$ cat src/rtl/sr_cntr_pkg.sv
// Shared constants and FSM state type for the shift-register / counter sequencer.
package sr_cntr_pkg;

    // Operand/result width; also the depth of the datapath shift registers.
    localparam int W_DEF     = 8;
    // Bit-counter width; 2**CNT_W_DEF must exceed W_DEF.
    localparam int CNT_W_DEF = 4;

    typedef enum logic [2:0] {
        IDLE   = 3'd0,
        CLEAR  = 3'd1,
        SHIFT  = 3'd2,
        COUNT  = 3'd3,
        SETTLE = 3'd4,
        DONE   = 3'd5
    } state_t;

endpackage : sr_cntr_pkg

$ cat src/rtl/sr_cntr_seq_if.sv
// Host-side request/result bundle of the sequencer: start handshake with
// operand, and valid/ready result return.
interface sr_cntr_seq_if #(
    parameter int W = sr_cntr_pkg::W_DEF
);
    logic         start;
    logic         start_ready;
    logic [W-1:0] op_in;
    logic         op_inc;
    logic [W-1:0] result;
    logic         result_valid;
    logic         result_ready;

    // Requester side: issues operations and consumes results.
    modport master (
        output start, op_in, op_inc, result_ready,
        input  start_ready, result, result_valid
    );

    // Sequencer side.
    modport slave (
        input  start, op_in, op_inc, result_ready,
        output start_ready, result, result_valid
    );
endinterface : sr_cntr_seq_if

$ cat src/rtl/op_serializer.sv
// Parallel-load, MSB-first parallel-in/serial-out shifter with a bit counter.
// ser_o is the register MSB, so it is a flop output and falls back to 0 once
// every loaded bit has been shifted out (zeros are shifted in from the LSB).
module op_serializer
    import sr_cntr_pkg::*;
#(
    parameter int W     = W_DEF,
    parameter int CNT_W = CNT_W_DEF
) (
    input  logic         clk,
    input  logic         res,
    input  logic         load_i,
    input  logic         shift_i,
    input  logic [W-1:0] par_i,
    output logic         ser_o,
    output logic         last_o
);

    logic [W-1:0]     sreg_q;
    logic [CNT_W-1:0] cnt_q;

    // Load the operand, then move one bit towards the MSB per shift cycle.
    always_ff @(posedge clk) begin
        if (!res) begin
            sreg_q <= '0;
            cnt_q  <= '0;
        end else if (load_i) begin
            sreg_q <= par_i;
            cnt_q  <= '0;
        end else if (shift_i) begin
            sreg_q <= {sreg_q[W-2:0], 1'b0};
            cnt_q  <= cnt_q + CNT_W'(1);
        end
    end

    assign ser_o  = sreg_q[W-1];
    // High while the final (LSB) bit of the operand is being presented.
    assign last_o = (cnt_q == CNT_W'(W - 1));

endmodule : op_serializer

$ cat src/rtl/sr_cntr_seq.sv
// Sequencer for the dual shift-register / up-down counter / adder datapath.
// Accepts one operand, clears the datapath, shifts the operand in MSB-first,
// pulses the counter once, then captures and returns the adder sum.
module sr_cntr_seq
    import sr_cntr_pkg::*;
#(
    parameter int W     = W_DEF,
    parameter int CNT_W = CNT_W_DEF
) (
    input  logic               clk,
    input  logic               res,
    sr_cntr_seq_if.slave       host,
    output logic               dp_clr,
    output logic               sr_d,
    output logic               cntr_en,
    output logic               cntr_inc,
    input  logic [W-1:0]       sum_in,
    output logic               busy
);

    state_t       state_q, state_d;
    logic [W-1:0] op_q;
    logic         inc_q;
    logic         dp_clr_q, dp_clr_d;
    logic         cntr_en_q, cntr_en_d;
    logic         cntr_inc_q, cntr_inc_d;
    logic         busy_q, busy_d;
    logic         start_ready_q, start_ready_d;
    logic         result_valid_q, result_valid_d;
    logic [W-1:0] result_q;

    logic         accept;
    logic         ser_load;
    logic         ser_shift;
    logic         ser_last;

    assign accept    = (state_q == IDLE) && host.start && start_ready_q;
    // The serializer is loaded during CLEAR so its MSB is already on sr_d in
    // the first SHIFT cycle.
    assign ser_load  = (state_q == CLEAR);
    assign ser_shift = (state_q == SHIFT);

    op_serializer #(
        .W     (W),
        .CNT_W (CNT_W)
    ) u_ser (
        .clk     (clk),
        .res     (res),
        .load_i  (ser_load),
        .shift_i (ser_shift),
        .par_i   (op_q),
        .ser_o   (sr_d),
        .last_o  (ser_last)
    );

    // Next state and next values of the registered outputs.
    always_comb begin
        state_d = state_q;
        case (state_q)
            IDLE:    if (accept)            state_d = CLEAR;
            CLEAR:                          state_d = SHIFT;
            SHIFT:   if (ser_last)          state_d = COUNT;
            COUNT:                          state_d = SETTLE;
            SETTLE:                         state_d = DONE;
            DONE:    if (host.result_ready) state_d = IDLE;
            default:                        state_d = IDLE;
        endcase

        dp_clr_d       = (state_d == CLEAR);
        cntr_en_d      = (state_d == COUNT);
        cntr_inc_d     = (state_d == COUNT) && inc_q;
        busy_d         = (state_d != IDLE);
        start_ready_d  = (state_d == IDLE);
        result_valid_d = (state_d == DONE);
    end

    // State and registered outputs; reset holds the datapath cleared.
    always_ff @(posedge clk) begin
        if (!res) begin
            state_q        <= IDLE;
            dp_clr_q       <= 1'b1;
            cntr_en_q      <= 1'b0;
            cntr_inc_q     <= 1'b0;
            busy_q         <= 1'b0;
            start_ready_q  <= 1'b1;
            result_valid_q <= 1'b0;
        end else begin
            state_q        <= state_d;
            dp_clr_q       <= dp_clr_d;
            cntr_en_q      <= cntr_en_d;
            cntr_inc_q     <= cntr_inc_d;
            busy_q         <= busy_d;
            start_ready_q  <= start_ready_d;
            result_valid_q <= result_valid_d;
        end
    end

    // Operand latch on acceptance and result capture on the SETTLE exit edge.
    always_ff @(posedge clk) begin
        if (!res) begin
            op_q     <= '0;
            inc_q    <= 1'b0;
            result_q <= '0;
        end else begin
            if (accept) begin
                op_q  <= host.op_in;
                inc_q <= host.op_inc;
            end
            if (state_q == SETTLE) begin
                result_q <= sum_in;
            end
        end
    end

    assign dp_clr            = dp_clr_q;
    assign cntr_en           = cntr_en_q;
    assign cntr_inc          = cntr_inc_q;
    assign busy              = busy_q;
    assign host.start_ready  = start_ready_q;
    assign host.result_valid = result_valid_q;
    assign host.result       = result_q;

endmodule : sr_cntr_seq

$ cat src/flat_wrapper.sv
// flat-port wrapper written by rule: the top's interface ports become plain ports
module sr_cntr_seq_flat import sr_cntr_pkg::*;
#(
    parameter int W     = W_DEF,
    parameter int CNT_W = CNT_W_DEF
)
  (clk, res, dp_clr, sr_d, cntr_en, cntr_inc, sum_in, busy, host_start, host_op_in, host_op_inc, host_result_ready, host_start_ready, host_result, host_result_valid);
  sr_cntr_seq_if #(.W(W)) host_i ();
  input  logic clk;
  input  logic res;
  output logic dp_clr;
  output logic sr_d;
  output logic cntr_en;
  output logic cntr_inc;
  input  logic [W-1:0] sum_in;
  output logic busy;
  input wire logic [$bits(host_i.start)-1:0] host_start;
  input wire logic [$bits(host_i.op_in)-1:0] host_op_in;
  input wire logic [$bits(host_i.op_inc)-1:0] host_op_inc;
  input wire logic [$bits(host_i.result_ready)-1:0] host_result_ready;
  output wire logic [$bits(host_i.start_ready)-1:0] host_start_ready;
  output wire logic [$bits(host_i.result)-1:0] host_result;
  output wire logic [$bits(host_i.result_valid)-1:0] host_result_valid;
  assign host_i.start = host_start;
  assign host_i.op_in = host_op_in;
  assign host_i.op_inc = host_op_inc;
  assign host_i.result_ready = host_result_ready;
  assign host_start_ready = host_i.start_ready;
  assign host_result = host_i.result;
  assign host_result_valid = host_i.result_valid;
  sr_cntr_seq #(.W(W), .CNT_W(CNT_W)) u_core (.clk(clk), .res(res), .host(host_i), .dp_clr(dp_clr), .sr_d(sr_d), .cntr_en(cntr_en), .cntr_inc(cntr_inc), .sum_in(sum_in), .busy(busy));
endmodule
$ cat config.mk
export PLATFORM = ihp-sg13g2
export DESIGN_NAME = sr_cntr_seq_flat
export DESIGN_NICKNAME = d
export VERILOG_FILES = /design/src/rtl/sr_cntr_pkg.sv /design/src/rtl/sr_cntr_seq_if.sv /design/src/rtl/op_serializer.sv /design/src/rtl/sr_cntr_seq.sv /design/src/flat_wrapper.sv
export SDC_FILE = /design/constraint.sdc
export NUM_CORES = 1
export LEC_CHECK = 0
export ABC_CLOCK_PERIOD_IN_PS = 900
export BUFFER_PORTS_ARGS = -buffer_cell sg13g2_buf_4
export CELL_PAD_IN_SITES_DETAIL_PLACEMENT = 0
export CELL_PAD_IN_SITES_GLOBAL_PLACEMENT = 1
export CORE_UTILIZATION = 40
export DETAILED_ROUTE_END_ITERATION = 16
export PLACE_DENSITY = 0.73
export SETUP_SLACK_MARGIN = 0.2
export SYNTH_ARGS = -nofsm -noshare
export SYNTH_HDL_FRONTEND = slang
export SYNTH_SLANG_ARGS = --single-unit
$ cat constraint.sdc
create_clock -name clk -period 0.9 [get_ports clk]
set_clock_uncertainty 0.15 [all_clocks]
set_input_delay 0.045 -clock clk [delete_from_list [all_inputs] [get_ports clk]]
set_output_delay 0.045 -clock clk [all_outputs]
set_load 0.03 [all_outputs]
==> results of run 1 <==
## how the worst max path moves through the flow
stage / end / slack [ns] / start / cells past startpoint
floorplan: u_core.op_q[0] / -0.09 / u_core.state_q[0] / 6
global placement: u_core.busy / -0.16 / u_core.state_q[2] / 4
detailed placement: u_core.busy / -0.20 / u_core.u_ser.cnt_q[2] / 4
CTS: u_core.busy / -0.11 / u_core.state_q[0] / 5
global route: u_core.u_ser.sreg_q[4] / -0.19 / u_core.state_q[2] / 7
finish: u_core.u_ser.sreg_q[6] / -0.13 / u_core.state_q[2] / 7
## sequential cells by signal, summed over array words and instances, names as in the netlist
register / flops
u_core.busy: 1
u_core.cntr_en: 1
u_core.cntr_inc: 1
u_core.dp_clr: 1
u_core.host.result: 8
u_core.host.result_valid: 1
u_core.host.start_ready: 1
u_core.inc_q: 1
u_core.op_q: 8
u_core.state_q: 3
u_core.u_ser.cnt_q: 4
u_core.u_ser.sreg_q: 8
## synth_stat cells, drive strengths merged
cell and count:
a22oi 2, tiehi 1, buf 11, a21oi 27, xor2 1, o21ai 15, nand2 15, nand2b 3
nand3 4, inv 2, nand3b 1, mux2 9, nor2 8, and2 16, nor3 1, and3 6
nor2b 4, xnor2 2, dfrbpq 38, nand4 1
## power by group
group / internal, mW / switching (mW) / total (mW)
Combinational: 0.423 / 0.278 / 0.701
Sequential: 2.45 / 0.0546 / 2.50
Clock: 0.423 / 0.408 / 0.831
Total: 3.29 / 0.740 / 4.04
## routing by layer
layer | global-route usage, % | vias up
Metal5 | 0 | -
Metal4 | 0 | 0
Metal3 | 8.07 | 25
Metal2 | 16.2 | 627
Metal1 | - | 844
## per-stage QoR
stage	setup slack, ns	total power [mW]	std cells	util, %
floorplan	-0.0920	2.86	204	-
global placement	-0.157	3.02	260	53.6
detailed placement	-0.195	3.03	260	53.6
CTS	-0.108	3.97	300	63.0
global route	-0.191	4.18	308	65.4
finish	-0.126	4.04	308	65.4
## critical path, cell delays in order (launching register included)
cell and delay, ns:
dfrbpq_2 0.20, nor2_2 0.08, buf_2 0.10, buf_8 0.07
nand2_2 0.07, buf_8 0.10, a21oi_2 0.06, a21oi_2 0.05
## cells by family (layout without fill, tap and decap cells)
group / after synthesis / in the layout / share of synthesized area [%]
AOI/OAI and AO/OA: 44 / 44 / 12.7
xor gates and xnor gates: 3 / 3 / 1.37
buffers and inverters: 13 / 117 / 4.85
DFF: 38 / 38 / 58.6
muxes: 9 / 9 / 5.14
other: 1 / 38 / 0.228
and+or+nand+nor: 59 / 59 / 17.2
## final cells by class
type	instances	area (µm²)	area share, %
clock inverters	2	10.9	0.216
flip-flops and latches	38	1890	37.4
inverters	2	10.9	0.216
tie cells	38	276	5.46
clock buffers	13	160	3.16
multi-input cells	115	1260	25.0
repair buffers	100	1440	28.5
## repair_timing
action	CTS	global route
resized for setup	39	21
endpoints found under the hold margin	32	14
setup buffers	8	8
pin swaps	14	9
setup endpoints to repair	53	53
==> flow_metrics.tcl, run 1 <==
set metrics [dict create \
    clock_sinks 38 \
    r2r_end "u_core.u_ser.sreg_q[6]" \
    drv_slew 0 \
    drc 0 \
    cts_made_buffers 9 \
    synth_top_area_share_pct 58.6 \
    power.density_nw_per_um2 799 \
    layout_min_cycle_time_ns 1.03 \
    die_y_um 124 \
    rsz0062_at_grt "true" \
    cts_tree "done" \
    core_um2 7720 \
    rows 23 \
    drv_fanout 0 \
    grt_first_pass_wirelength_mm 9.71 \
    grt_start_max_net_pins 9 \
    reg2regPathDepth 7 \
    syn_area_per_cell_um2 19.0 \
    wl_metal4_um 102 \
    via_per_inst 4.86 \
    syn_area_um2 3180 \
    initial_utilization_pct 41.2 \
    synth_cell_types 25 \
    fin_ws_ns -0.126 \
    outcome "finished with violations" \
    wl_per_cell_um 20.0 \
    r2r_slack_ns -0.13 \
    irDropWorstVdd_v 0.00858 \
    diodes 0 \
    period_share_pct 114 \
    yosysSeqAreaShare_pct 58.6 \
    critPathLaunchType "flip-flop" \
    max_cap_violations 0 \
    finalSetupViolations 37 \
    violations "hold timing, setup timing" \
    ys_warn_count 1 \
    clock_path_buffers 2 \
    clkTransAtPathRegs_ns 0.04 \
    hpwlAfterDp_mm 4.34 \
    worstReg2RegStart "u_core.state_q[2]" \
    setup_tns_ns -2.83 \
    max_freq_mhz 974 \
    firstDrtPassIters 4 \
    synth-seq-cells 38 \
    ant_nets 0 \
    vias 1496 \
    io_buffers 35 \
    postLayoutCellArea_um2 5050 \
    cp_data_arrival_time_ns 0.98 \
    fin_nets 325 \
    path_class "flip-flop to flip-flop" \
    worstPathRequired_ns 0.86 \
    highest_layer "Metal4" \
    drt_iter0_markers 48 \
    holdPathStages 3 \
    holdWs_ns -0.158 \
    hp-class "input port to flip-flop" \
    fillers 382 \
    wl_mm 6.18 \
    worstMarginPinSlew_ns 0.173 \
    holdBufCountCts 17 \
    synth.area.top_cells "dfrbpq_1 59%, a21oi_1 7.7%, mux2_1 5.1%" \
    io_pins 36 \
    finalHoldViolCount 14 \
    placed_area_um2 4140 \
    die_w_um 124 \
    die_area_um2 15400 \
    htreeDepth 3 \
    final_cell_mix "38 x tiehi, 32 x buf_1, 31 x buf_4" \
    worst_setup_path_end_kind "flip-flop" \
    wl_metal2_mm 3.68 \
    gp_congestion 0.473 \
    tap_cells 0 \
    globalRoute.totalOverflow 0 \
    drive_above_1_share_pct 35.4 \
    holdCritStartpoint "res" \
    synth_top_area_cell "dfrbpq_1" \
    cp_max_fo 7 \
    netlist_instances 167 \
    clk_latency_ns 0.23 \
    p_leak_nw 210 \
    layout_commonest_cell "tiehi" \
    gr-usage-all-layers_pct 5.79 \
    cts_root_buf "buf_4" \
    relSlewSlack_pct 93.1 \
    hold_path_end "u_core.u_ser.sreg_q[1]" \
    grt_antenna_before_repair 0 \
    syn_to_final_growth_pct 58.9 \
    grt_pass1_vias 1528 \
    dr_wl_metal3_mm 2.39 \
]
Power figures use the tool's default switching activity.
==> run 2, diff against run 1 <==
Settings changed: ABC_CLOCK_PERIOD_IN_PS 900 to unset, SETUP_SLACK_MARGIN 0.2 to 0.5.
==> flow_metrics.tcl, run 2 (synthesis results as in run 1) <==
set metrics [dict create \
    rsz0062_at_grt "true" \
    cp_num_buf_inv 3 \
    cp_data_arrival_time_ns 0.98 \
    holdWs_ns -0.156 \
    firstDrtPassIters 4 \
    finalHoldViolCount 27 \
    irDropWorstVdd_v 0.00720 \
    cts_root_buf "buf_4" \
    io_pins 36 \
    period_share_pct 114 \
    gr-usage-all-layers_pct 5.71 \
    layout_min_cycle_time_ns 1.03 \
    power.density_nw_per_um2 834 \
    syn_to_final_growth_pct 49.3 \
    tap_cells 0 \
    ant_nets 0 \
    max_freq_mhz 975 \
    clk_latency_ns 0.22 \
    critPathLaunchType "flip-flop" \
    globalRoute.totalOverflow 0 \
    crit_family "buffers and inverters" \
    worstMarginPinSlew_ns 0.173 \
    drive_above_1_share_pct 35.7 \
    relSlewSlack_pct 93.1 \
    die_y_um 124 \
    vias 1430 \
    htreeDepth 3 \
    gp_congestion 0.475 \
    hp-class "input port to flip-flop" \
    setup_tns_ns -3.46 \
    die_w_um 124 \
    clock_path_buffers 2 \
    grt_pass1_vias 1624 \
    drv_fanout 0 \
    rows 23 \
    postLayoutCellArea_um2 4740 \
    final_cell_mix "38 x tiehi, 37 x buf_1, 32 x buf_4" \
    cp_max_fo 5 \
    grt_antenna_before_repair 0 \
    layout_commonest_cell "tiehi" \
    max_cap_violations 0 \
    clkTransAtPathRegs_ns 0.04 \
    hpwlAfterDp_mm 4.52 \
    die_area_um2 15400 \
    fin_nets 311 \
    outcome "finished with violations" \
    drv_slew 0 \
    placed_area_um2 4180 \
    drt_iter0_markers 34 \
    grt_start_max_net_pins 9 \
    fin_ws_ns -0.125 \
    wl_mm 6.10 \
    initial_utilization_pct 41.2 \
    cts_tree "done" \
    drc 0 \
    critPathMaxStageDelay_ns 0.21 \
    worstPathRequired_ns 0.85 \
    fillers 411 \
    diodes 0 \
    grt_first_pass_wirelength_mm 9.68 \
    critPathSlowestCell "dfrbpq_2" \
    finalSetupViolations 37 \
    cts_made_buffers 9 \
    p_leak_nw 220 \
    core_um2 7720 \
    clock_sinks 38 \
    via_per_inst 4.86 \
    io_buffers 35 \
    violations "hold timing, setup timing" \
    path_class "flip-flop to flip-flop" \
    worst_setup_path_end_kind "flip-flop" \
    wl_per_cell_um 20.8 \
    path_cells "nor2_2 > buf_2 > buf_1 > nand2_2 > buf_8 > a21oi_2 > a21oi_1" \
]
-- run 2: cell count changes in the layout (fill, tap and decap cells not counted), moves of 2 or more --
cell	delta
dlygate4sd3_1	-17
buf_1	+5
a21oi_1	+3
a21oi_2	-3
buf_2	-2
dfrbpq_1	-2
dfrbpq_2	+2
-- run 2: worst reg2reg max path: stages (launching register included) --
cell and delay, ns:
dfrbpq_2 0.21, nor2_2 0.07, buf_2 0.10, buf_1 0.08
nand2_2 0.07, buf_8 0.11, a21oi_2 0.06, a21oi_1 0.07
-- run 2: metal layers --
metal | global-route usage, % | vias up | wire length, µm
Metal3 | 8.67 | 12 | 2500
Metal4 | 0.122 | 0 | 94
Metal2 | 14.9 | 608 | 3510
Metal1 | - | 810 | -
Metal5 | 0 | - | 0
-- run 2: worst paths after layout --
kind | startpoint | to | slack (ns) | depth (start not counted)
max | u_core.state_q[0] | u_core.u_ser.sreg_q[7] | -0.13 | 7
min | sum_in[2] | u_core.host.result[2] | -0.16 | 3
max reg2reg | u_core.state_q[0] | u_core.u_ser.sreg_q[7] | -0.13 | 7
min reg2reg | u_core.inc_q | u_core.cntr_inc | 0.16 | 1
-- run 2: final cells by class --
type / instances / area [µm²] / area share (%)
Clock buffer: 13 / 160 / 3.37
Clock inverter: 2 / 10.9 / 0.229
Multi-Input combinational cell: 115 / 1240 / 26.2
Timing Repair Buffer: 86 / 1150 / 24.2
Inverter: 2 / 10.9 / 0.229
Sequential cell: 38 / 1890 / 39.9
Tie cell: 38 / 276 / 5.81
-- run 2: repair_timing --
item,in CTS,in global routing
resized for setup,33,10
hold endpoints to repair,29,26
pin swaps,9,6
setup endpoints to repair,53,53
setup buffers,14,3
gates cloned,0,0
-- run 2: power breakdown --
part	internal [mW]	switching, mW
Combinational	0.364	0.271
Sequential	2.45	0.0530
Clock	0.423	0.398
-- run 2: metrics by stage --
| stage | setup WS (ns) | utilization [%] | total power [mW] | instances |
|---|---|---|---|---|
| after floorplan | -0.0920 | - | 2.87 | 204 |
| after global placement | -0.166 | 54.1 | 3.03 | 262 |
| after detailed placement | -0.195 | 54.1 | 3.04 | 262 |
| after CTS | -0.129 | 60.5 | 3.95 | 291 |
| after global routing | -0.199 | 61.5 | 4.11 | 294 |
| final | -0.125 | 61.5 | 3.96 | 294 |
==> run 3, diff against run 2 <==
Settings changed: PLACE_DENSITY 0.73 to 0.76.
==> flow_metrics.tcl, run 3 (synthesis results as in run 1) <==
set metrics [dict create \
    p_leak_nw 222 \
    drive_above_1_share_pct 38.9 \
    layout_commonest_cell "tiehi" \
    p_comb_share_pct 16.5 \
    rows 23 \
    clkTransAtPathRegs_ns 0.04 \
    path_class "flip-flop to flip-flop" \
    drv_slew 0 \
    drc 0 \
    postLayoutCellArea_um2 4820 \
    pwr-share-clk_pct 20.9 \
    relSlewSlack_pct 91.9 \
    gp_congestion 0.489 \
    wl_per_cell_um 18.7 \
    wl_metal2_mm 3.20 \
    layout_min_cycle_time_ns 1.02 \
    critPathMaxStageDelay_ns 0.20 \
    rsz0062_at_grt "true" \
    wl_mm 5.54 \
    max_cap_violations 0 \
    fin_nets 312 \
    max_freq_mhz 983 \
    die_area_um2 15400 \
    core_um2 7720 \
    gr-usage-all-layers_pct 5.31 \
    io_pins 36 \
    worst_setup_path_end_kind "flip-flop" \
    globalRoute.totalOverflow 0 \
    setup_tns_ns -2.62 \
    irDropWorstVdd_v 0.00828 \
    die_y_um 124 \
    htreeDepth 3 \
    grt_pass1_vias 1482 \
    fin_ws_ns -0.118 \
    grt_start_max_net_pins 9 \
    outcome "finished with violations" \
    tap_cells 0 \
    swShare_pct 17.9 \
    cts_root_buf "buf_4" \
    dr_wl_metal3_mm 2.27 \
    diodes 0 \
    worstMarginPinSlew_ns 0.202 \
    power.density_nw_per_um2 828 \
    placed_area_um2 4200 \
    initial_utilization_pct 41.2 \
    clock_sinks 38 \
    grt_first_pass_wirelength_mm 9.02 \
    critPathSlowestCell "dfrbpq_2" \
    p_seq_share_pct 62.6 \
    path_cells "nor3_2 > nand2_2 > buf_8 > mux2_1 > and2_1" \
    violations "hold timing, setup timing" \
    clock_path_buffers 2 \
    via_per_inst 4.80 \
    ant_nets 0 \
    syn_to_final_growth_pct 51.5 \
    vias 1422 \
    place_ws_ns -0.132 \
    cp_max_fo 8 \
    internal-power_mw 3.27 \
    finalSetupViolations 36 \
    clk_latency_ns 0.23 \
    grt_antenna_before_repair 0 \
    final_cell_mix "38 x tiehi, 37 x buf_1, 34 x buf_4" \
    wl_metal4_um 73 \
    drv_fanout 0 \
    p_sw_mw 0.715 \
    die_w_um 124 \
    critPathLaunchType "flip-flop" \
    fillers 382 \
    hp-class "input port to flip-flop" \
    period_share_pct 113 \
    holdWs_ns -0.171 \
    cts_made_buffers 9 \
    finalHoldViolCount 27 \
    cp_data_arrival_time_ns 0.98 \
    io_buffers 35 \
    firstDrtPassIters 4 \
    hpwlAfterDp_mm 4.13 \
    worstPathRequired_ns 0.86 \
    drt_iter0_markers 55 \
    cts_tree "done" \
]
run 3: stage by stage:
stage / total power, mW / util [%] / instances / hold WS, ns
final: 3.99 / 62.4 / 296 / -0.171
after global routing: 4.16 / 62.4 / 296 / -0.189
after CTS: 3.96 / 60.2 / 292 / -0.168
after detailed placement: 3.04 / 54.4 / 266 / 0.0797
after global placement: 3.03 / 54.4 / 266 / 0.0743
after floorplan: 2.87 / - / 204 / 0.000836
run 3: power groups by stage:
| stage | Combinational (mW) | Sequential (mW) | Clock, mW |
|---|---|---|---|
| detailed placement | 0.523 | 2.52 | 0 |
| CTS | 0.597 | 2.50 | 0.863 |
| finish | 0.658 | 2.50 | 0.832 |
| global route | 0.716 | 2.50 | 0.936 |
| global placement | 0.518 | 2.52 | 0 |
| floorplan | 0.328 | 2.54 | 0 |
run 3: what timing repair did:
action                     4_1_cts  5_1_grt
setup endpoints to repair       53       53
hold endpoints to repair        29       27
setup buffers                   10        4
resized for setup               33       20
pin swaps                        8       12
run 3: critical path, delay by kind of cell, from the launching register on:
family,cells,cell delay (ns)
simple gates,3,0.31
mux,1,0.13
flops,1,0.20
buf+inv,1,0.10
run 3: layout make-up:
| type | count | area [µm²] | area share [%] |
|---|---|---|---|
| tie | 38 | 276 | 5.73 |
| multi-input combinational | 115 | 1280 | 26.5 |
| clock inverter | 2 | 10.9 | 0.226 |
| clock buffer | 14 | 167 | 3.47 |
| sequential | 38 | 1890 | 39.3 |
| inverter | 2 | 10.9 | 0.226 |
| timing repair buffer | 87 | 1180 | 24.5 |
run 3: path summary, 6_finish.rpt:
kind | from | to | slack [ns] | cells after the start
worst max-delay path | u_core.state_q[2] | u_core.op_q[1] | -0.12 | 5
worst min-delay path | sum_in[7] | u_core.host.result[7] | -0.17 | 3
worst max register to register | u_core.state_q[2] | u_core.op_q[1] | -0.12 | 5
worst min register to register | u_core.inc_q | u_core.cntr_inc | 0.13 | 1
run 3: layer usage:
layer	GRT usage (%)	part of all wire, %
Metal2	14.4	58
Metal4	0	1.3
Metal3	7.75	41
Metal5	0	0
